--- config.mk ---
export PLATFORM = ihp-sg13g2
export DESIGN_NAME = fetch_unit
export DESIGN_NICKNAME = d
export VERILOG_FILES = /design/src/rtl/fetch_unit.sv
export SDC_FILE = /design/constraint.sdc
export NUM_CORES = 1
export LEC_CHECK = 0
export BUFFER_PORTS_ARGS = -buffer_cell sg13g2_buf_2
export CAP_MARGIN = 20
export CORE_MARGIN = 25
export CORE_UTILIZATION = 45
export CTS_CLUSTER_SIZE = 7
export DETAILED_ROUTE_END_ITERATION = 10
export GPL_TIMING_DRIVEN = 1
export PLACE_DENSITY = 0.69
export REMOVE_ABC_BUFFERS = 1
export SYNTH_ARGS = -nofsm -noshare
export SYNTH_HDL_FRONTEND = slang
export SYNTH_SLANG_ARGS = --single-unit
--- constraint.sdc ---
create_clock -name clk_i -period 1.7 [get_ports clk_i]
set_input_delay 0.17 -clock clk_i [delete_from_list [all_inputs] [get_ports clk_i]]
set_output_delay 0.17 -clock clk_i [all_outputs]
set_load 0.005 [all_outputs]
--- src/rtl/fetch_unit.sv ---
// Instruction-fetch stage: owns the PC, talks req/ack to instruction memory and
// feeds IF/ID one instruction per cycle. Optional counters under FETCH_PERF_CNT_EN.
module fetch_unit #(
    parameter logic [31:0] RESET_PC = 32'h0000_0000,
    parameter logic [31:0] PC_STEP  = 32'd4
) (
    input  logic        clk_i,
    input  logic        rst_i,
    input  logic        stall_i,
    input  logic        redirect_i,
    input  logic [31:0] redirect_pc_i,
    output logic        imem_req_o,
    output logic [31:0] imem_addr_o,
    input  logic        imem_ack_i,
    input  logic [31:0] imem_data_i,
    output logic        valid_o,
    output logic [31:0] pc_o,
    output logic [31:0] inst_o
`ifdef FETCH_PERF_CNT_EN
    ,
    output logic [31:0] fetch_cnt_o,
    output logic [31:0] bubble_cnt_o
`endif
);

    localparam int unsigned XLEN = 32;

    typedef enum logic [1:0] {
        IDLE = 2'd0,
        REQ  = 2'd1,
        HOLD = 2'd2,
        DROP = 2'd3
    } state_t;

    state_t          state;
    logic [XLEN-1:0] pc;
    logic [XLEN-1:0] req_addr;
    logic [XLEN-1:0] hold_inst;

    // State, PC and hold buffer; redirect overrides every non-IDLE decision.
    always_ff @(posedge clk_i) begin
        if (rst_i) begin
            state     <= IDLE;
            pc        <= RESET_PC;
            req_addr  <= '0;
            hold_inst <= '0;
        end else begin
            case (state)
                IDLE: state <= REQ;
                REQ: begin
                    if (redirect_i) begin
                        pc <= redirect_pc_i;
                        if (!imem_ack_i) begin
                            req_addr <= pc;
                            state    <= DROP;
                        end
                    end else if (imem_ack_i) begin
                        if (stall_i) begin
                            hold_inst <= imem_data_i;
                            state     <= HOLD;
                        end else begin
                            pc <= XLEN'(pc + PC_STEP);
                        end
                    end
                end
                HOLD: begin
                    if (redirect_i) begin
                        pc        <= redirect_pc_i;
                        hold_inst <= '0;
                        state     <= REQ;
                    end else if (!stall_i) begin
                        pc    <= XLEN'(pc + PC_STEP);
                        state <= REQ;
                    end
                end
                DROP: begin
                    // Old request must complete before a new address can be issued.
                    if (redirect_i) begin
                        pc <= redirect_pc_i;
                    end else if (imem_ack_i) begin
                        state <= REQ;
                    end
                end
                default: state <= IDLE;
            endcase
        end
    end

    // Memory request and IF/ID presentation; a zero-wait ack delivers in the same cycle.
    always_comb begin
        imem_req_o  = 1'b0;
        imem_addr_o = '0;
        valid_o     = 1'b0;
        pc_o        = '0;
        inst_o      = '0;
        case (state)
            REQ: begin
                imem_req_o  = 1'b1;
                imem_addr_o = pc;
                if (imem_ack_i && !redirect_i) begin
                    valid_o = 1'b1;
                    pc_o    = pc;
                    inst_o  = imem_data_i;
                end
            end
            HOLD: begin
                if (!redirect_i) begin
                    valid_o = 1'b1;
                    pc_o    = pc;
                    inst_o  = hold_inst;
                end
            end
            DROP: begin
                imem_req_o  = 1'b1;
                imem_addr_o = req_addr;
            end
            default: ;
        endcase
    end

`ifdef FETCH_PERF_CNT_EN
    // Consumed-instruction and bubble counters, free-running modulo 2^32.
    always_ff @(posedge clk_i) begin
        if (rst_i) begin
            fetch_cnt_o  <= '0;
            bubble_cnt_o <= '0;
        end else begin
            if (valid_o && !stall_i && !redirect_i) begin
                fetch_cnt_o <= XLEN'(fetch_cnt_o + 32'd1);
            end
            if (!valid_o) begin
                bubble_cnt_o <= XLEN'(bubble_cnt_o + 32'd1);
            end
        end
    end
`endif

endmodule
=== Word level (Yosys, flattened, before mapping) ===
Cells that the tools add are included.

* Reduce and logical (&&, ||, !) cells: 10
* Mux-type cells: 30
* Bitwise operators: 1
* Add/subtract/negate cells: 1
* Equal/unequal tests: 13

{| class="wikitable"
|+ Operators with widths
! operator !! count
|-
| 32-bit 2-to-1 mux || 12
|-
| 32-bit case mux with 2 select lines || 4
|-
| 32-bit case mux with 3 select lines || 1
|-
| 32-bit by 3-bit adder with 32-bit output, second input constant || 1
|-
| 2-bit 2-to-1 mux || 8
|-
| 2-bit != test, second input constant || 6
|-
| 3-bit != test, second input constant || 4
|-
| 2-bit case mux with 4 select lines || 1
|-
| 3-bit AND reduction || 2
|-
| 6-bit AND reduction || 1
|-
| 2-bit == test, second input constant || 2
|-
| 4-bit AND reduction || 1
|-
| 1-bit 2-to-1 mux || 3
|-
| 3-bit nonzero test || 1
|-
| 2-bit by 1-bit == test with 1-bit output, second input constant || 1
|-
| 2-bit zero test || 1
|-
| 1-bit case mux with 2 select lines || 1
|-
| 2-bit nonzero test || 1
|-
| 2-bit OR reduction || 1
|-
| 1-bit logical AND || 1
|-
| 1-bit zero test || 1
|-
| 1-bit inverter || 1
|}

* Register bits after elaboration: 98
* Input bits: 69
* Output and inout port bits: 98
* Logic and storage cells: 59

=== Depth between registers and ports, before layout ===
Gate-level depths: netlist of run 1.

* Depth in word-level cells: 5
* Depth in mapped cells: 9
* Depth with buffers taken out: 5

=== Worst setup path after synthesis of run 1 ===
OpenSTA, ideal clock, no wires.

* Kind: reg-to-reg
* Start point: register pc[22]
* End point: register pc[30]
* Path buffers: 1
* Data arrival time: 1,089 ps
* Data required time: 1,574 ps
* Library setup time: 126 ps
* Path slack: 485 ps
* Stages on the path, launching flop included: 7
* Clock period less this slack: 1,215 ps
* Cell sequence: dfrbpq_1 > buf_8 > nand4_1 > nor4_2 > and3_2 > mux2_2 > a21oi_1

* Longest elaborated chain between the ends: 5
* Elaborated cells between the ends (all ways): 6
* Classes of those cells: add/sub: 1; mux: 5

{| class="wikitable"
|+ Ends and longest elaborated chain
! element !! RTL line !! RTL
|-
| from (decl) || 36 || <nowiki>logic [XLEN-1:0] pc;</nowiki>
|-
| from (signal assigned) || 52 || <nowiki>pc <= redirect_pc_i;</nowiki>
|-
| from (signal assigned) || 62 || <nowiki>pc <= XLEN'(pc + PC_STEP);</nowiki>
|-
| from (signal assigned) || 68 || <nowiki>pc <= redirect_pc_i;</nowiki>
|-
| 32-bit by 3-bit adder with 32-bit output (*) || 62, 72 ||
|-
| 32-bit 2-to-1 mux (*) || 58, 71 ||
|-
| 32-bit 2-to-1 mux || 57 || <nowiki>end else if (imem_ack_i) begin</nowiki>
|-
| 32-bit 2-to-1 mux || 51 || <nowiki>if (redirect_i) begin</nowiki>
|-
| 32-bit case mux with 3 select lines (*) || 48 || <nowiki>case (state)</nowiki>
|}

Mark *: on every way between the ends. The rest lies on a longest branch, timed or not. The select of a mux whose other input is x is not followed.
A chain may end at the register's enable or synchronous reset.

=== Final worst setup path of run 1 ===
* Start point: register state[1]
* End point: output imem_addr_o[3]

* Longest elaborated chain between the ends: 2
* Elaborated cells between the ends (all ways): 3
* Classes of those cells: eq/ne: 2; mux: 1

{| class="wikitable"
|+ Ends and longest elaborated chain
! element !! RTL line !! RTL
|-
| from (decl) || 35 || <nowiki>state_t state;</nowiki>
|-
| from (signal assigned) || 43 || <nowiki>state <= IDLE;</nowiki>
|-
| from (signal assigned) || 49 || <nowiki>IDLE: state <= REQ;</nowiki>
|-
| from (signal assigned) || 55 || <nowiki>state <= DROP;</nowiki>
|-
| 2-bit == test / 2-bit by 1-bit == test with 1-bit output (equally long branches) || 96 || <nowiki>case (state)</nowiki>
|-
| 32-bit case mux with 2 select lines (*) || 96 ||
|-
| to (decl) || 13 || <nowiki>output logic [31:0] imem_addr_o,</nowiki>
|}

Mark *: on every way between the ends. The rest lies on a longest branch, timed or not.

==> results of run 1 <==
per-stage QoR:
| step | hold slack (ns) | util (%) |
|---|---|---|
| finish | 0.0468 | 58.7 |
| global route | 0.0220 | 58.7 |
| CTS | 0.0274 | 58.4 |
| detailed placement | 0.288 | 55.0 |
| global placement | 0.285 | 55.0 |
| floorplan | 0.223 | - |
sequential cells by signal (all words and copies together) (netlist names):
name	flops
hold_inst	32
pc	32
req_addr	32
state	2
cell type report:
class	instances	area share (%)
clock buffer	17	5.25
tie	98	4.98
multi-input combinational	548	37.2
clock inverter	14	0.534
timing repair buffer	275	16.6
sequential	98	33.6
inverter	46	1.75
what timing repair did:
action / 4_1_cts / 5_1_grt
setup endpoints to repair: 28 / 44
setup buffers: 0 / 6
resized for setup: 4 / 6
cell usage after synthesis:
cell type	number
nor3_1	12
buf_1	50
a21oi_2	1
or2_2	1
nand3_1	17
and3_1	6
and3_2	1
dfrbpq_1	98
buf_8	7
nor2_1	55
nand3b_1	1
buf_2	29
and4_1	3
nor4_1	4
buf_4	4
mux2_1	21
or2_1	4
inv_1	46
a21oi_1	63
and2_1	75
nor3_2	1
or4_1	2
a221oi_1	12
nand2b_1	11
nor4_2	4
o21ai_1	48
or3_2	1
nand4_1	14
nor2b_1	2
a22oi_1	76
tiehi	1
a21o_1	11
nand2_1	100
mux2_2	2
cell families after synthesis:
group           Yosys count  synth area share, %
simple gates            314                 24.3
compound gates          211                 19.3
buf+inv                 136                 9.81
flops                    98                 42.8
mux                      23                 3.76
other cells               1               0.0647
worst register-to-register path: cells and delay by family, from the launching register on:
family             cells  stage delay, ns
DFF                    1            0.25
muxes                  1            0.22
and+or+nand+nor        3            0.84
AOI/OAI and AO/OA      1            0.06
power by group through the flow:
stage	Combinational, uW	Clock (uW)	Sequential [uW]
6_report	519	2160	3260
5_1_grt	578	2290	3270
4_1_cts	513	2200	3260
3_5_place_dp	510	0	3290
3_3_place_gp	508	0	3290
2_1_floorplan	242	0	3290
metal layers:
layer	share of wire [%]	global-route usage, %
Metal4	1.9	0.0517
Metal2	50	20.1
Metal3	48	14.2
Metal5	0.087	0
path summary, 6_finish.rpt:
check,end,slack [ns],cells past startpoint
setup / recovery,imem_addr_o[3],0.12,6
hold / removal,pc[0]$_SDFFE_PP0P_,0.05,3
setup reg to reg,pc[24]$_SDFFE_PP0P_,0.21,5
hold reg to reg,req_addr[12]$_SDFFE_PP0P_,0.30,2
==> flow_metrics.tcl, run 1 <==
set metrics [dict create \
    status "finished with violations" \
    violations "max-fanout violations" \
    cp_cell_sequence "buf_1, buf_2, buf_2, mux2_1, and2_1, buf_2" \
    fin_cells 1096 \
    combPwrFrac_pct 8.7 \
    crit_path_start_kind "flip-flop" \
    postCtsHoldBufs 0 \
    fin_skew_ns 0.00496 \
    synth_cells 783 \
    mostFrequentLayoutCells "buf_2 (188), nand2_1 (100), dfrbpq_1 (98), tiehi (98), buf_1 (83)" \
    tightest_slew_ns 0.361 \
    wirelength_metal2_um 13900 \
    gr-total-overflow 0 \
    critPathTopFamily "buffers and inverters" \
    switching_share_pct 18.2 \
    path_class "reg2out" \
    synth.area.top_cells "dfrbpq_1 (43%), a22oi_1 (7.4%), nand2_1 (6.5%)" \
    min_period_ns 1.58 \
    drv_cap 0 \
    fp-row-count 41 \
    drv_slew 0 \
    end_kind "output pin" \
    clkPwrFrac_pct 36.3 \
    routedWlPerCell_um 25.3 \
    cts_buffers 17 \
    fmax_ghz 0.633 \
    well_tap_count 0 \
    syn_area_per_cell_um2 14.3 \
    wl_um 27700 \
    design_area_um2 14300 \
    drt_iter0_drc 276 \
    reg2reg_from "pc[3]$_SDFFE_PP0P_" \
    grt_pass1_vias 6288 \
    seq_area_frac_synth_pct 42.8 \
    final_common_cell "buf_2" \
    fp.coreArea_um2 24300 \
    grt_start_max_net_pins 17 \
    nets 1153 \
    hold_start "redirect_pc_i[0]" \
    die_x_um 208 \
    drcViolationCount 0 \
    net-switching-power_uw 1080 \
    dp_cells 1059 \
    cp_max_fo 8 \
    viasPerCell 5.70 \
    setup_violations 0 \
    drive_gt1_share_pct 20.2 \
    antenna_found_initial 0 \
    first_pass_iters 4 \
    seq_power_share_pct 54.9 \
    path_common_cell "buf_2" \
    hold_class "in2reg" \
    io_buffers 166 \
    yosysTopAreaCell "dfrbpq_1" \
    p_leak_uw 0.695 \
    required_ns 1.53 \
    finalPower_uw 5940 \
    cts_tree "built" \
    cp-startpoint "state[1]$_SDFFE_PP0P_" \
    start_util_pct 46.1 \
    fillers 1388 \
    place_worst_setup_slack_ns 0.224 \
    cp_slowest_cell "dfrbpq_1" \
    antennaDiodeCount 0 \
    place_area_um2 13400 \
    ant_nets 0 \
    fin_tns_setup_ns 0 \
    ys_seq_elements 98 \
    fin_ws_ns 0.121 \
    ios 167 \
    yosysWarnings 1 \
    wl_metal3_um 13300 \
    cts_root_buf "buf_8" \
    area_growth_pct 27.3 \
    ctsHtreeMaxLevel 4 \
    clk_latency_ns 0.30 \
    synth.cell_area_um2 11200 \
    worstPathBufferInverterCount 4 \
    die_h_um 208 \
    gp_congestion 0.591 \
    cellPowerDensity_nw_per_um2 416 \
    place.detailed.hpwl_um 22200 \
    cts_sinks 98 \
    post-route-period-util_pct 92.9 \
    grtUsageTotal_pct 8.45 \
    hold_viol_final 0 \
    vias 6251 \
    drv_fanout 1 \
    ff_latch_area_um2 4800 \
    grt_pass1_wl_um 41600 \
    cpPeakStageDelay_ns 0.21 \
    yosysUniqueCellTypes 34 \
    vdd_ir_drop_max_v 0.00743 \
    wl_metal4_um 535 \
    synth_top_area_share_pct 42.8 \
    die_area_um2 43200 \
    clk_path_buf_depth 2 \
    intPower_uw 4860 \
    multiInputGateArea_um2 5310 \
    worstPathArrival_ns 1.41 \
    clk_pin_slew_ns 0.03 \
    relSlewSlack_pct 85.6 \
]
No activity file was read; power rests on OpenSTA's default activity.
==> run 2: changes to the inputs <==
--- a/config.mk
+++ b/config.mk
@@ -5,6 +5,7 @@
 export SDC_FILE = /design/constraint.sdc
 export NUM_CORES = 1
 export LEC_CHECK = 0
+export ABC_AREA = 1
 export BUFFER_PORTS_ARGS = -buffer_cell sg13g2_buf_2
 export CAP_MARGIN = 20
 export CORE_MARGIN = 25
@@ -12,7 +13,7 @@
 export CTS_CLUSTER_SIZE = 7
 export DETAILED_ROUTE_END_ITERATION = 10
 export GPL_TIMING_DRIVEN = 1
-export PLACE_DENSITY = 0.69
+export PLACE_DENSITY = 0.7
 export REMOVE_ABC_BUFFERS = 1
 export SYNTH_ARGS = -nofsm -noshare
 export SYNTH_HDL_FRONTEND = slang
==> run 2 against run 1 <==
Count of clock-buffer cells in the layout unchanged. The run ends with max-fanout violations, negative setup slack unresolved. Non-clock buffer count up 18. Critical path depth up 11. Sequential cell count unchanged.
==> flow_metrics.tcl, run 2 <==
set metrics [dict create \
    antennaDiodeCount 0 \
    yosysTopAreaCell "dfrbpq_1" \
    place_worst_setup_slack_ns -0.405 \
    synth_mux_area_share_pct 0 \
    io_buffers 166 \
    final_common_cell "buf_2" \
    cts_buffers 17 \
    gr-total-overflow 0 \
    hold_class "in2reg" \
    relSlewSlack_pct 88.4 \
    worstPathArrival_ns 2.26 \
    fp.coreArea_um2 22400 \
    ys_seq_elements 98 \
    fin_cells 1128 \
    synth.cell_area_um2 10500 \
    drv_slew 0 \
    synth.area.top_cells "dfrbpq_1 (46%), o21ai_1 (14%), a21oi_1 (8.9%)" \
    antenna_found_initial 0 \
    drive_gt1_share_pct 20.2 \
    fin_ws_ns -0.386 \
    synth_ff_type "dfrbpq_1" \
    clk_latency_ns 0.30 \
    ys_top_cells_by_count "o21ai_1 (166), nand2_1 (110), a21oi_1 (102)" \
    min_period_ns 2.09 \
    end_kind "flip-flop" \
    synth_top_area_share_pct 45.9 \
    synth-compound-area-share_pct 29.7 \
    yosysWarnings 1 \
    synth-simple-area-share_pct 14.7 \
    place.detailed.hpwl_um 21300 \
    fp-row-count 39 \
    die_x_um 202 \
    synth_comb_area_leader "compound AO/OA/AOI/OAI gates" \
    ios 167 \
    violations "max-fanout violations, negative setup slack" \
    seq_area_frac_synth_pct 45.9 \
    fin_skew_ns 0.00608 \
    post-route-period-util_pct 123 \
    start_util_pct 46.7 \
    fmax_ghz 0.479 \
    routedWlPerCell_um 23.2 \
    status "finished with violations" \
    clk_pin_slew_ns 0.03 \
    drt_iter0_drc 349 \
    ctsHtreeMaxLevel 4 \
    die_area_um2 41000 \
    drcViolationCount 0 \
    crit_path_start_kind "flip-flop" \
    area_growth_pct 34.8 \
    cellPowerDensity_nw_per_um2 452 \
    vdd_ir_drop_max_v 0.00651 \
    grt_pass1_wl_um 40200 \
    dp_cells 1089 \
    grt_setup_unrepaired "yes" \
    grtUsageTotal_pct 8.38 \
    required_ns 1.87 \
    reg2regPathDepth 17 \
    p_leak_uw 0.582 \
    tightest_slew_ns 0.291 \
    synth-xor-area-share_pct 1.11 \
    largestRegisters "hold_inst x32, pc x32, req_addr x32" \
    nets 1185 \
    die_h_um 202 \
    drv_cap 0 \
    hold_viol_final 0 \
    grt_pass1_vias 6361 \
    cts_root_buf "buf_8" \
    vias 6129 \
    gp_congestion 0.547 \
    yosysUniqueCellTypes 26 \
    well_tap_count 0 \
    synth_cells 767 \
    clk_path_buf_depth 2 \
    setup_violations 12 \
    fin_tns_setup_ns -3.07 \
    whs_path_depth 3 \
    viasPerCell 5.43 \
    mostFrequentLayoutCells "buf_2 (184), o21ai_1 (166), nand2_1 (110)" \
    cp_max_fo 8 \
    wl_um 26200 \
    cts_tree "built" \
    path_class "reg2reg" \
    cts_sinks 98 \
    synth_most_common_cell "o21ai_1" \
    drv_fanout 1 \
    ant_nets 0 \
    syn_area_per_cell_um2 13.6 \
    grt_start_max_net_pins 17 \
    first_pass_iters 5 \
]
==> run 2: path summary, 6_finish.rpt <==
check | start | to | slack [ns]
max | pc[3]$_SDFFE_PP0P_ | pc[28]$_SDFFE_PP0P_ | -0.39
min | redirect_pc_i[3] | pc[3]$_SDFFE_PP0P_ | 0.06
max reg2reg | pc[3]$_SDFFE_PP0P_ | pc[28]$_SDFFE_PP0P_ | -0.39
min reg2reg | pc[15]$_SDFFE_PP0P_ | pc[15]$_SDFFE_PP0P_ | 0.31
==> run 2: layout make-up <==
| class | instances | area, um^2 |
|---|---|---|
| timing repair buffer | 293 | 2520 |
| fill | 1262 | 8270 |
| clock buffer | 17 | 749 |
| inverter | 82 | 454 |
| sequential | 98 | 4800 |
| multi-input combinational | 526 | 4780 |
| clock inverter | 14 | 76.2 |
| tie | 98 | 711 |
==> run 2: cell families (layout without fill, tap and decap cells) <==
kind of cell / after synthesis / after routing
compound gates: 324 / 324
xor+xnor: 8 / 8
buf+inv: 142 / 406
flops: 98 / 98
other cells: 1 / 98
simple gates: 194 / 194
==> run 2: stage by stage <==
step / utilization, % / cell area, um^2 / hold WS (ns) / total power [uW]
after floorplan: - / 10700 / 0.220 / 3870
after global placement: 58.8 / 13100 / 0.293 / 4220
after detailed placement: 58.8 / 13100 / 0.300 / 4230
after CTS: 62.7 / 14000 / 0.0472 / 6390
after global routing: 63.0 / 14100 / 0.0513 / 6600
final: 63.0 / 14100 / 0.0581 / 6370
==> run 2: layer usage <==
| metal | track usage (%) | routed length [um] | vias to the layer above |
|---|---|---|---|
| Metal5 | 0 | 0 | - |
| Metal4 | 0.116 | 784 | 0 |
| Metal3 | 14.3 | 12200 | 144 |
| Metal2 | 19.7 | 13300 | 2695 |
| Metal1 | - | - | 3290 |
==> run 2: what timing repair did <==
item / in CTS / in global routing
pin swaps: 1 / 2
setup buffers: 5 / 3
hold buffers: 0 / 0
endpoints found under the hold margin: 0 / 0
setup endpoints to repair: 29 / 55
gates resized for setup: 5 / 15
==> run 2: where the power goes <==
group	internal [uW]	switching [uW]	total, uW
Combinational	296	472	768
Clock	1430	717	2150
Sequential	3360	85.4	3450
Total	5090	1270	6370
==> run 2: critical path: stages, from the launching register on <==
cell,delay [ns]
dfrbpq_2,0.19
nand2_2,0.06
nor3_2,0.10
nand4_1,0.15
nor3_2,0.11
nand4_1,0.17
nor3_2,0.11
nand4_1,0.18
nor3_2,0.12
nand4_1,0.18
nor3_2,0.13
buf_8,0.11
nand2_2,0.05
buf_1,0.07
nand2_1,0.04
nand3_1,0.09
nand2b_1,0.06
a21oi_1,0.06
==> run 3: changes to the inputs <==
--- a/config.mk
+++ b/config.mk
@@ -8,7 +8,6 @@
 export ABC_AREA = 1
 export BUFFER_PORTS_ARGS = -buffer_cell sg13g2_buf_2
 export CAP_MARGIN = 20
-export CORE_MARGIN = 25
 export CORE_UTILIZATION = 45
 export CTS_CLUSTER_SIZE = 7
 export DETAILED_ROUTE_END_ITERATION = 10
==> run 3 against run 2 <==
The flow still finishes with violations (max-fanout violations, negative setup slack). Final area up 0.45%. Core utilization up 0.28 points. Count of clock-buffer cells in the layout unchanged. Clock skew about the same. Die area down 14%. Clock power about the same. Critical path type unchanged. Highest routed layer unchanged.
==> flow_metrics.tcl, run 3 (synthesis results as in run 2) <==
set metrics [dict create \
    status "finished with violations" \
    violations "max-fanout violations, negative setup slack" \
    drv_cap 0 \
    vdd_ir_drop_max_v 0.0112 \
    worstPathArrival_ns 2.21 \
    wl_metal4_um 431 \
    die_h_um 187 \
    crit_path_start_kind "flip-flop" \
    hold_start "redirect_pc_i[3]" \
    clk_latency_ns 0.30 \
    ctsHtreeMaxLevel 4 \
    io_buffers 166 \
    clk_pin_slew_ns 0.03 \
    setup_violations 13 \
    postCtsHoldBufs 0 \
    drt_iter0_drc 246 \
    vias 5988 \
    wl_um 24000 \
    fin_tns_setup_ns -2.71 \
    fmax_ghz 0.492 \
    grtUsageTotal_pct 9.00 \
    mostFrequentLayoutCells "buf_2 (186), o21ai_1 (166), nand2_1 (109)" \
    cp_cell_sequence "nand2_2, nor3_2, nand4_1, nor3_2, nand4_1, nor3_2, nand4_1, nor3_2, nand4_1, nor3_2, buf_8, nand2_2, o21ai_1, nand3_1, a21oi_2" \
    ios 167 \
    nets 1189 \
    clk_path_buf_depth 2 \
    relSlewSlack_pct 87.5 \
    cts_buffers 17 \
    die_area_um2 35100 \
    grt_setup_unrepaired "yes" \
    path_class "reg2reg" \
    ant_nets 0 \
    place_worst_setup_slack_ns -0.352 \
    grt_pass1_vias 6130 \
    path_common_cell "nor3_2" \
    cts_sinks 98 \
    tightest_slew_ns 0.313 \
    p_leak_uw 0.586 \
    drv_slew 0 \
    cts_tree "built" \
    antennaDiodeCount 0 \
    gp_congestion 0.542 \
    cellPowerDensity_nw_per_um2 448 \
    area_growth_pct 35.4 \
    fin_skew_ns 0.00596 \
    fin_ws_ns -0.333 \
    fp.coreArea_um2 22400 \
    cp_max_fo 8 \
    wirelength_metal2_um 12300 \
    cp-startpoint "pc[3]$_SDFFE_PP0P_" \
    largestRegisters "hold_inst x32, pc x32, req_addr x32" \
    min_period_ns 2.03 \
    grt_start_max_net_pins 17 \
    end_kind "flip-flop" \
    cts_root_buf "buf_8" \
    grt_pass1_wl_um 37500 \
    post-route-period-util_pct 120 \
    hold_class "in2reg" \
    viasPerCell 5.29 \
    gr-total-overflow 0 \
    cp_slowest_cell "dfrbpq_1" \
    place.detailed.hpwl_um 19700 \
    hold_viol_final 0 \
    routedWlPerCell_um 21.2 \
    die_x_um 187 \
    well_tap_count 0 \
    drive_gt1_share_pct 20.8 \
    fp-row-count 39 \
    start_util_pct 46.7 \
    required_ns 1.88 \
    final_common_cell "buf_2" \
    drcViolationCount 0 \
    wl_metal3_um 11300 \
    antenna_found_initial 0 \
    drv_fanout 1 \
    first_pass_iters 4 \
    reg2reg_from "pc[3]$_SDFFE_PP0P_" \
    cpPeakStageDelay_ns 0.19 \
    fin_util_pct 63.3 \
]
run 3: final cells by class:
| cell class | instances | area, um^2 |
|---|---|---|
| fill | 1229 | 8200 |
| sequential | 98 | 4800 |
| multi-input combinational | 526 | 4800 |
| timing repair buffer | 297 | 2560 |
| clock buffer | 17 | 749 |
| tie | 98 | 711 |
| inverter | 82 | 454 |
| clock inverter | 14 | 76.2 |
run 3: metal layers:
layer | share of wire, % | GRT usage, %
Metal5 | 0 | 0
Metal4 | 1.8 | 0.176
Metal3 | 47 | 15.3
Metal2 | 51 | 21.1
run 3: worst paths after layout:
path         cells past startpoint  slack, ns             endpoint
max reg2reg                     15      -0.33  pc[29]$_SDFFE_PP0P_
min reg2reg                      2       0.31  pc[14]$_SDFFE_PP0P_
max                             15      -0.33  pc[29]$_SDFFE_PP0P_
min                              3       0.05   pc[3]$_SDFFE_PP0P_
run 3: repair_timing:
item / in CTS / in global routing
setup endpoints to repair: 35 / 55
resized for setup: 13 / 19
pin swaps: 0 / 3
setup buffers: 4 / 5
run 3: critical path, delay by kind of cell (launching register included):
kind,cells,cell delay (ns)
buffers and inverters,1,0.12
DFF,1,0.19
and+or+nand+nor,12,1.46
AOI/OAI and AO/OA,2,0.16
run 3: metrics by stage:
| step | cell area (um^2) | hold slack (ns) | std cells | total power (uW) |
|---|---|---|---|---|
| CTS | 14100 | 0.0360 | 1129 | 6380 |
| global placement | 13200 | 0.296 | 1096 | 4210 |
| finish | 14200 | 0.0530 | 1132 | 6350 |
| detailed placement | 13200 | 0.307 | 1096 | 4220 |
| global route | 14200 | 0.0424 | 1132 | 6580 |
| floorplan | 10700 | 0.220 | 804 | 3870 |
run 3: power breakdown:
part / switching, uW / total (uW) / internal (uW)
sequential: 83.8 / 3450 / 3370
combinational: 465 / 764 / 299
clock: 701 / 2130 / 1430
